### src/rtl/fetch_pkg.sv
// fetch_pkg: shared state encoding and instruction/PC constants for the fetch stage.
package fetch_pkg;
    typedef enum logic [1:0] {FETCH, VALID, HALT} state_t;
    localparam logic [31:0] INSTR_EBREAK = 32'h0010_0073;
    localparam logic [31:0] INSTR_NOP    = 32'h0000_0013;
    localparam logic [31:0] PC_STEP      = 32'd4;
endpackage

### src/rtl/fetch_imm_split.sv
// fetch_imm_split: extracts raw I-type and B-type immediate fields from an instruction word.
module fetch_imm_split (
    input  logic [31:0] i_instr,
    output logic [11:0] o_i_imm,
    output logic [11:0] o_b_imm
);
    assign o_i_imm = i_instr[31:20];
    assign o_b_imm = {i_instr[31], i_instr[7], i_instr[30:25], i_instr[11:8]};
endmodule

### src/rtl/instr_fetch.sv
// instr_fetch: single-outstanding instruction fetch with one held instruction,
// branch redirect, misaligned-target flag and terminal halt on EBREAK.
module instr_fetch
    import fetch_pkg::*;
#(
    parameter logic [31:0] RESET_PC       = 32'h0000_0000,
    parameter bit          HALT_ON_EBREAK = 1'b1
) (
    input  logic        clk,
    input  logic        rst_n,
    output logic        imem_req,
    output logic [31:0] imem_addr,
    input  logic        imem_ack,
    input  logic [31:0] imem_rdata,
    input  logic        stall,
    input  logic        branch_taken,
    input  logic [31:0] branch_offset,
    output logic [31:0] pc,
    output logic [31:0] instr,
    output logic        instr_valid,
    output logic [11:0] I_immediate,
    output logic [11:0] B_immediate,
    output logic        halted,
    output logic        misalign_err
);
    state_t      r_state, w_next;
    logic [31:0] r_pc, r_instr, w_sum;
    logic        r_misalign, w_load, w_advance;

    assign w_load    = (r_state == FETCH) && imem_ack;
    assign w_advance = (r_state == VALID) && !stall;
    assign w_sum     = r_pc + (branch_taken ? branch_offset : PC_STEP);

    always_ff @(posedge clk or negedge rst_n) begin
        if (!rst_n) r_state <= FETCH;
        else        r_state <= w_next;
    end

    always_comb begin
        w_next = r_state;
        if (w_load)
            w_next = (HALT_ON_EBREAK && imem_rdata == INSTR_EBREAK) ? HALT : VALID;
        else if (w_advance)
            w_next = FETCH;
    end

    // Misaligned targets are truncated to a word boundary; the flag records that it happened.
    always_ff @(posedge clk or negedge rst_n) begin
        if (!rst_n) begin
            r_pc       <= RESET_PC;
            r_instr    <= INSTR_NOP;
            r_misalign <= 1'b0;
        end else begin
            if (w_load) r_instr <= imem_rdata;
            if (w_advance) begin
                r_pc <= {w_sum[31:2], 2'b00};
                if (|w_sum[1:0]) r_misalign <= 1'b1;
            end
        end
    end

    assign imem_req     = (r_state == FETCH);
    assign imem_addr    = r_pc;
    assign pc           = r_pc;
    assign instr        = r_instr;
    assign instr_valid  = (r_state == VALID);
    assign halted       = (r_state == HALT);
    assign misalign_err = r_misalign;

    fetch_imm_split u_imm (
        .i_instr (r_instr),
        .o_i_imm (I_immediate),
        .o_b_imm (B_immediate)
    );
endmodule

### config.mk
export PLATFORM = ihp-sg13g2
export DESIGN_NAME = instr_fetch
export DESIGN_NICKNAME = d
export VERILOG_FILES = /design/src/rtl/fetch_pkg.sv /design/src/rtl/fetch_imm_split.sv /design/src/rtl/instr_fetch.sv
export SDC_FILE = /design/constraint.sdc
export NUM_CORES = 1
export LEC_CHECK = 0
export ABC_AREA = 1
export ABC_CLOCK_PERIOD_IN_PS = 2700
export BUFFER_PORTS_ARGS = -buffer_cell sg13g2_buf_2
export CAP_MARGIN = 20
export CORE_MARGIN = 25
export CORE_UTILIZATION = 45
export DETAILED_ROUTE_END_ITERATION = 16
export PLACE_DENSITY = 0.75
export SKIP_CTS_REPAIR_TIMING = 1
export SYNTH_ARGS = -nofsm -noshare
export SYNTH_HDL_FRONTEND = slang
export SYNTH_SLANG_ARGS = --single-unit
### constraint.sdc
create_clock -name clk -period 2.7 [get_ports clk]
set_clock_uncertainty 0.1 [all_clocks]
set_input_delay 0.135 -clock clk [delete_from_list [all_inputs] [get_ports clk]]
set_output_delay 0.135 -clock clk [all_outputs]
set_load 0.02 [all_outputs]
==> results of run 1 <==
## state kept, by name, indices dropped and copies added, names as in the netlist
name,cells
misalign_err,1
instr,32
imem_addr,30
r_state,2
## final timing paths
check | start | to | slack (ps) | cells after the start
worst max-delay path | branch_offset[2] | imem_addr[31] | 240 | 38
worst min-delay path | branch_taken | imem_addr[2] | 20 | 4
worst max register to register | imem_addr[3] | imem_addr[31] | 290 | 34
worst min register to register | misalign_err | misalign_err | 200 | 2
max in group asynchronous | rst_n | instr[13] | 1920 | 4
min in group asynchronous | rst_n | imem_addr[16] | 150 | 2
## cell usage in the layout (no fill, tap or decap), types with 13 or more instances in the layout
cell type / n
sg13g2_nor2_1: 54
sg13g2_nand2_1: 43
sg13g2_buf_2: 188
sg13g2_mux2_1: 15
sg13g2_o21ai_1: 42
sg13g2_nand3_1: 14
sg13g2_buf_8: 16
sg13g2_nor3_1: 23
sg13g2_dlygate4sd3_1: 35
sg13g2_inv_1: 88
sg13g2_nand2_2: 38
sg13g2_a21oi_1: 51
sg13g2_nand2b_1: 18
sg13g2_buf_1: 34
sg13g2_xor2_1: 17
sg13g2_xnor2_1: 13
sg13g2_dfrbpq_1: 65
## layer usage
| metal | vias up | share of wire | global-route usage |
|---|---|---|---|
| Metal2 | 1935 | 0.47 | 0.172 |
| Metal4 | 4 | 0.035 | 0 |
| Metal3 | 111 | 0.50 | 0.144 |
| Metal1 | 2200 | - | - |
| Metal5 | - | 0.00080 | 0 |
## cell type report
type / instances / area share
repair buffers: 257 / 0.252
tie cells: 4 / 0.00290
multi-input cells: 349 / 0.339
flip-flops and latches: 65 / 0.318
clock buffers: 17 / 0.0392
inverters: 74 / 0.0404
clock inverters: 15 / 0.00816
## cell usage after synthesis
master / count
sg13g2_nand2_1: 43
sg13g2_nand2b_1: 18
sg13g2_nor4_1: 3
sg13g2_xor2_1: 17
sg13g2_dfrbpq_1: 65
sg13g2_a22oi_1: 1
sg13g2_nor3_1: 23
sg13g2_and2_1: 1
sg13g2_nor2b_1: 7
sg13g2_a21oi_1: 51
sg13g2_inv_1: 73
sg13g2_nand2_2: 38
sg13g2_tielo: 1
sg13g2_inv_2: 1
sg13g2_xnor2_1: 13
sg13g2_nand4_1: 4
sg13g2_buf_1: 74
sg13g2_a21oi_2: 1
sg13g2_o21ai_1: 42
sg13g2_buf_16: 1
sg13g2_nand3_1: 14
sg13g2_and3_1: 4
sg13g2_nor2_1: 54
sg13g2_mux2_1: 15
## where the power goes
group / switching (µW) / total (µW) / internal, µW
combinational: 220 / 392 / 172
sequential: 24.1 / 1350 / 1330
clock: 306 / 769 / 463
total: 550 / 2510 / 1960
## kinds of logic after synthesis
family / count (synthesis) / synth area share
xor+xnor: 30 / 0.0575
other cells: 1 / 0.000959
flops: 65 / 0.421
buf+inv: 149 / 0.130
simple gates: 209 / 0.240
mux: 15 / 0.0359
compound gates: 95 / 0.115
## through the flow
| step | instance area (µm²) | setup WS (ps) | hold slack (ps) | util |
|---|---|---|---|---|
| global placement | 8960 | 344 | 171 | 0.556 |
| finish | 10000 | 241 | 16.9 | 0.621 |
| floorplan | 7590 | 496 | 116 | - |
| detailed placement | 8960 | 241 | 183 | 0.556 |
| global route | 10000 | 89.3 | 12.0 | 0.621 |
| CTS | 9440 | 296 | -149 | 0.586 |
## worst max-delay path: cells and delay by family
kind                   cells  cell delay, ps
buffers and inverters      3             450
AO/OA/AOI/OAI              1             150
AND/OR/NAND/NOR           34            1820
==> flow_metrics.tcl, run 1 <==
set metrics [dict create \
    synth.area.top_cells "sg13g2_dfrbpq_1 42%, sg13g2_buf_1 7.1%, sg13g2_a21oi_1 6.1%" \
    cp-start-kind "input port" \
    die_width_um 180 \
    drt_first_pass_iters 4 \
    critical-path-slowest-cell "sg13g2_dlygate4sd3_1" \
    postSynthAreaPerCell_um2 13.4 \
    setup_repair_after_global_routing_missed_its_margin "false" \
    finalWeightedCongestion 0.605 \
    total_leakage_power_uw 0.453 \
    post-dp-hpwl_mm 16.2 \
    vias 4250 \
    clock_buffer_count_from_cts 17 \
    share_of_final_layout_standard_cells_stronger_than_drive_strength_1 0.314 \
    synth_top_area_cell "sg13g2_dfrbpq_1" \
    grt_antenna_before_repair 0 \
    cp_max_fo 3 \
    cts_max_path_buffers 2 \
    cts_sinks 65 \
    total_standard_cell_area_after_synthesis_mm2 0.00757 \
    cellPowerDensity_mw_per_mm2 251 \
    finalMaxSlewViolations 0 \
    wl_metal4_um 744 \
    synthesis.yosys.warnings 1 \
    netlist_instances 564 \
    routed_wire_length_per_instance_um 27.1 \
    worst_ep_arrival_time_ps 2570 \
    peakVddDrop_v 0.00346 \
    layout-area-overhead-vs-synth_pct 32.2 \
    setup.worst_path.end_class "flop" \
    clk_latency_ps 330 \
    fmax_mhz 407 \
    floorplan_row_count 33 \
    post-route-period-util 0.911 \
    top_level_ports 193 \
    final-hold-violation-count 0 \
    power_uw 2510 \
    outcome "finished, violations left" \
    cts_root_buffer "sg13g2_buf_4" \
    tapcell.inserted 0 \
    fp.coreArea_mm2 0.0161 \
    crit_path_max_incr_delay_ps 350 \
    synth_seq_cells 65 \
    grt_max_degree 17 \
    ys_types 24 \
    grt.overflow.total 0 \
    finalSetupViolations 0 \
    cts_tree "done" \
    totalWireLength_mm 21.1 \
    antenna_cells_inserted 0 \
    failing_checks "max-fanout violations" \
    timing.critical_path.required_ps 2810 \
    drv_fanout 1 \
    min-delay-path-class "input port to flop" \
    drcViolationCount 0 \
    timing.max_slew.rel_slack 0.903 \
    finish.cell_count_without_fillers 781 \
    antenna_left 0 \
    nets 837 \
    yosysTopAreaCellShare 0.421 \
    detail_route.iter0.violations 286 \
    place.detailed.instances 714 \
    critical_path_class "input port to flop" \
    numPortBuffers 188 \
    metal3_length_mm 10.5 \
    global_route.usage.total 0.0783 \
    synth_seq_area_share 0.421 \
    area.sequential_mm2 0.00318 \
    period_minus_slack_ps 2460 \
    detail_route.wirelength.metal2_mm 9.89 \
    critPathMostFrequentCell "sg13g2_nand2_2" \
    multi_input_area_mm2 0.00339 \
    cts-htree-levels 4 \
    vias_in_the_first_global_route 4090 \
    grt_first_pass_wirelength_mm 27.8 \
    fillerInstances 849 \
    worst_slew_pin_slew_ps 243 \
    drt-vias-per-instance 5.44 \
    floorplan.initialDensity 0.470 \
    chipHeight_um 180 \
    setup_tns_ps 0 \
    max_cap_violations 0 \
    die_area_mm2 0.0323 \
    cts_clock_pin_slew_for_the_worst_setup_and_hold_paths_ps 30 \
]
Note: power is estimated with default switching activity, not from simulation.
==> run 2: changes to the inputs <==
--- a/config.mk
+++ b/config.mk
@@ -16,4 +16,5 @@
 export SKIP_CTS_REPAIR_TIMING = 1
 export SYNTH_ARGS = -nofsm -noshare
 export SYNTH_HDL_FRONTEND = slang
+export SYNTH_HIERARCHICAL = 1
 export SYNTH_SLANG_ARGS = --single-unit
==> run 2 against run 1 <==
Global-route usage shrank 0.20 points. Critical path type unchanged. Via count shrank 0.71%. Non-clock buffer count grew 2. The flow still finishes with violations (max-fanout violations). Critical endpoint is now imem_addr[30]. Final area grew 0.22%. Clock-buffer cell count is the same. Highest routed layer is now Metal4. Fmax grew 0.87%. Sequential cell count is the same.
==> flow_metrics.tcl, run 2 <==
set metrics [dict create \
    outcome "finished, violations left" \
    failing_checks "max-fanout violations" \
    cts_root_buffer "sg13g2_buf_4" \
    top_level_ports 193 \
    final_common_cell "sg13g2_buf_2" \
    post-route-period-util 0.903 \
    drt-vias-per-instance 5.40 \
    final_cell_area_mm2 0.0100 \
    r2r_setup_slack_ps 300 \
    total_leakage_power_uw 0.460 \
    largest_register_ff_count 32 \
    critPathMostFrequentCell "sg13g2_nand2_2" \
    die_width_um 180 \
    grt_max_degree 17 \
    synthesis.yosys.warnings 4 \
    period_minus_slack_ps 2440 \
    critical-path-slowest-cell "sg13g2_dlygate4sd3_1" \
    setup_repair_after_global_routing_missed_its_margin "false" \
    finalSetupViolations 0 \
    cts_clock_pin_slew_for_the_worst_setup_and_hold_paths_ps 30 \
    crit_path_end "imem_addr[30]" \
    synth.area.top_cells "sg13g2_dfrbpq_1 42%, sg13g2_buf_1 7.1%, sg13g2_a21oi_1 6.1%" \
    floorplan_row_count 33 \
    share_of_final_layout_standard_cells_stronger_than_drive_strength_1 0.313 \
    cts_sinks 65 \
    multi_input_area_mm2 0.00339 \
    floorplan.initialDensity 0.469 \
    antenna_left 0 \
    setup.worst_path.end_class "flop" \
    placed_cell_area_mm2 0.00895 \
    fillerInstances 821 \
    ys.flop_type "sg13g2_dfrbpq_1" \
    drt_first_pass_iters 4 \
    fmax_mhz 410 \
    crit-reg2reg-capture "imem_addr[30]" \
    antenna_cells_inserted 0 \
    fp.coreArea_mm2 0.0161 \
    worst_ep_arrival_time_ps 2550 \
    synth_most_common_cell "sg13g2_buf_1" \
    commonest_cells_after_routing_fill_and_taps_aside "188 x sg13g2_buf_2, 87 x sg13g2_inv_1, 65 x sg13g2_dfrbpq_1" \
    die_area_mm2 0.0323 \
    top_signal_layer_used "Metal4" \
    worst_slew_pin_slew_ps 240 \
    setup_tns_ps 0 \
    vias 4220 \
    max_cap_violations 0 \
    cp_max_fo 3 \
    routed_wire_length_per_instance_um 27.1 \
    grt_antenna_before_repair 0 \
    holdCritStartpoint "stall" \
    ys_types 25 \
    nets 838 \
    timing.critical_path.required_ps 2810 \
    timing.max_slew.rel_slack 0.904 \
    cp-start-kind "input port" \
    synth_seq_area_share 0.421 \
    drv_fanout 1 \
    critical_path_class "input port to flop" \
    clock_buffer_count_from_cts 17 \
    min-delay-path-class "input port to flop" \
    clk_latency_ps 330 \
    yosysTopAreaCellShare 0.421 \
    cts_max_path_buffers 2 \
    synth_top_area_cell "sg13g2_dfrbpq_1" \
    setup.worst_path.start "branch_offset[2]" \
    grt_first_pass_wirelength_mm 27.2 \
    cellPowerDensity_mw_per_mm2 250 \
    metal3_length_mm 9.91 \
    r2r_depth 29 \
    detail_route.iter0.violations 287 \
    final-hold-violation-count 0 \
    synth_top_cells_by_count "74 x sg13g2_buf_1, 72 x sg13g2_inv_1, 65 x sg13g2_dfrbpq_1, 51 x sg13g2_a21oi_1, 50 x sg13g2_nor2_1" \
    cts_tree "done" \
    drcViolationCount 0 \
    finalMaxSlewViolations 0 \
    global_route.usage.total 0.0763 \
    area.sequential_mm2 0.00318 \
    crit_path_max_incr_delay_ps 350 \
    wl_metal4_um 597 \
    postSynthAreaPerCell_um2 13.4 \
    totalWireLength_mm 21.2 \
    timing.rr.start "imem_addr[2]" \
    post-dp-hpwl_mm 15.9 \
    cts-htree-levels 4 \
    vias_in_the_first_global_route 4010 \
    total_standard_cell_area_after_synthesis_mm2 0.00756 \
    synth_seq_cells 65 \
    chipHeight_um 180 \
    peakVddDrop_v 0.00607 \
    numPortBuffers 188 \
    finalWeightedCongestion 0.604 \
    detail_route.wirelength.metal2_mm 10.7 \
    grt.overflow.total 0 \
    netlist_instances 563 \
    tapcell.inserted 0 \
    layout-area-overhead-vs-synth_pct 32.7 \
]
[run 2: cell count changes in the layout (fill, tap and decap cells not counted)]
cell and delta:
sg13g2_nand3_1 +2, sg13g2_dlygate4sd3_1 +2, sg13g2_o21ai_1 +2, sg13g2_nor3_1 -1, sg13g2_nand2_1 +1, sg13g2_or2_1 +1
sg13g2_nor2_1 -4, sg13g2_xnor2_1 -2, sg13g2_inv_1 -1, sg13g2_nand2b_1 +1
[run 2: final cells by class]
cell class | count | share of cell area
sequential | 65 | 0.317
timing repair buffer | 259 | 0.255
clock buffer | 17 | 0.0391
inverter | 73 | 0.0398
clock inverter | 15 | 0.00814
multi-input combinational | 349 | 0.338
tie | 4 | 0.00289
[run 2: how the worst min path moves through the flow]
stage	end	slack (ps)	cells past startpoint
global route	imem_addr[3]	60	5
floorplan	instr[0]	120	1
CTS	instr[4]	-150	2
finish	r_state[0]	50	4
detailed placement	misalign_err	180	2
global placement	misalign_err	170	2
[run 2: kinds of logic (layout without fill, tap and decap cells)]
logic type      count (synthesis)  after routing  synth area share
compound gates                 97             97             0.117
mux                            15             15            0.0360
other cells                     1              4          0.000960
buf+inv                       148            364             0.130
xor+xnor                       28             28            0.0538
simple gates                  209            209             0.241
flops                          65             65             0.421
[run 2: power breakdown]
| group | switching [µW] | internal [µW] |
|---|---|---|
| registers | 24.0 | 1330 |
| clock network | 305 | 463 |
| logic | 216 | 171 |
[run 2: worst max-delay path: cells and delay by family]
family	cells	cell delay, ps
AOI/OAI and AO/OA	2	220
xor gates and xnor gates	1	110
buffers and inverters	3	460
and+or+nand+nor	27	1620
[run 2: metal layers]
| layer | GRT usage | up-vias |
|---|---|---|
| Metal1 | - | 2214 |
| Metal2 | 0.178 | 1901 |
| Metal3 | 0.132 | 105 |
| Metal4 | 0 | 0 |
| Metal5 | 0 | - |
[run 2: per-stage QoR]
stage	total power (µW)	std cells	setup slack (ps)	hold slack, ps	util
after CTS	2480	745	281	-150	0.585
after detailed placement	1720	713	258	178	0.556
after global placement	1710	713	358	173	0.556
final	2510	782	262	53.2	0.623
after floorplan	1590	566	496	116	-
after global routing	2610	782	33.4	59.0	0.623
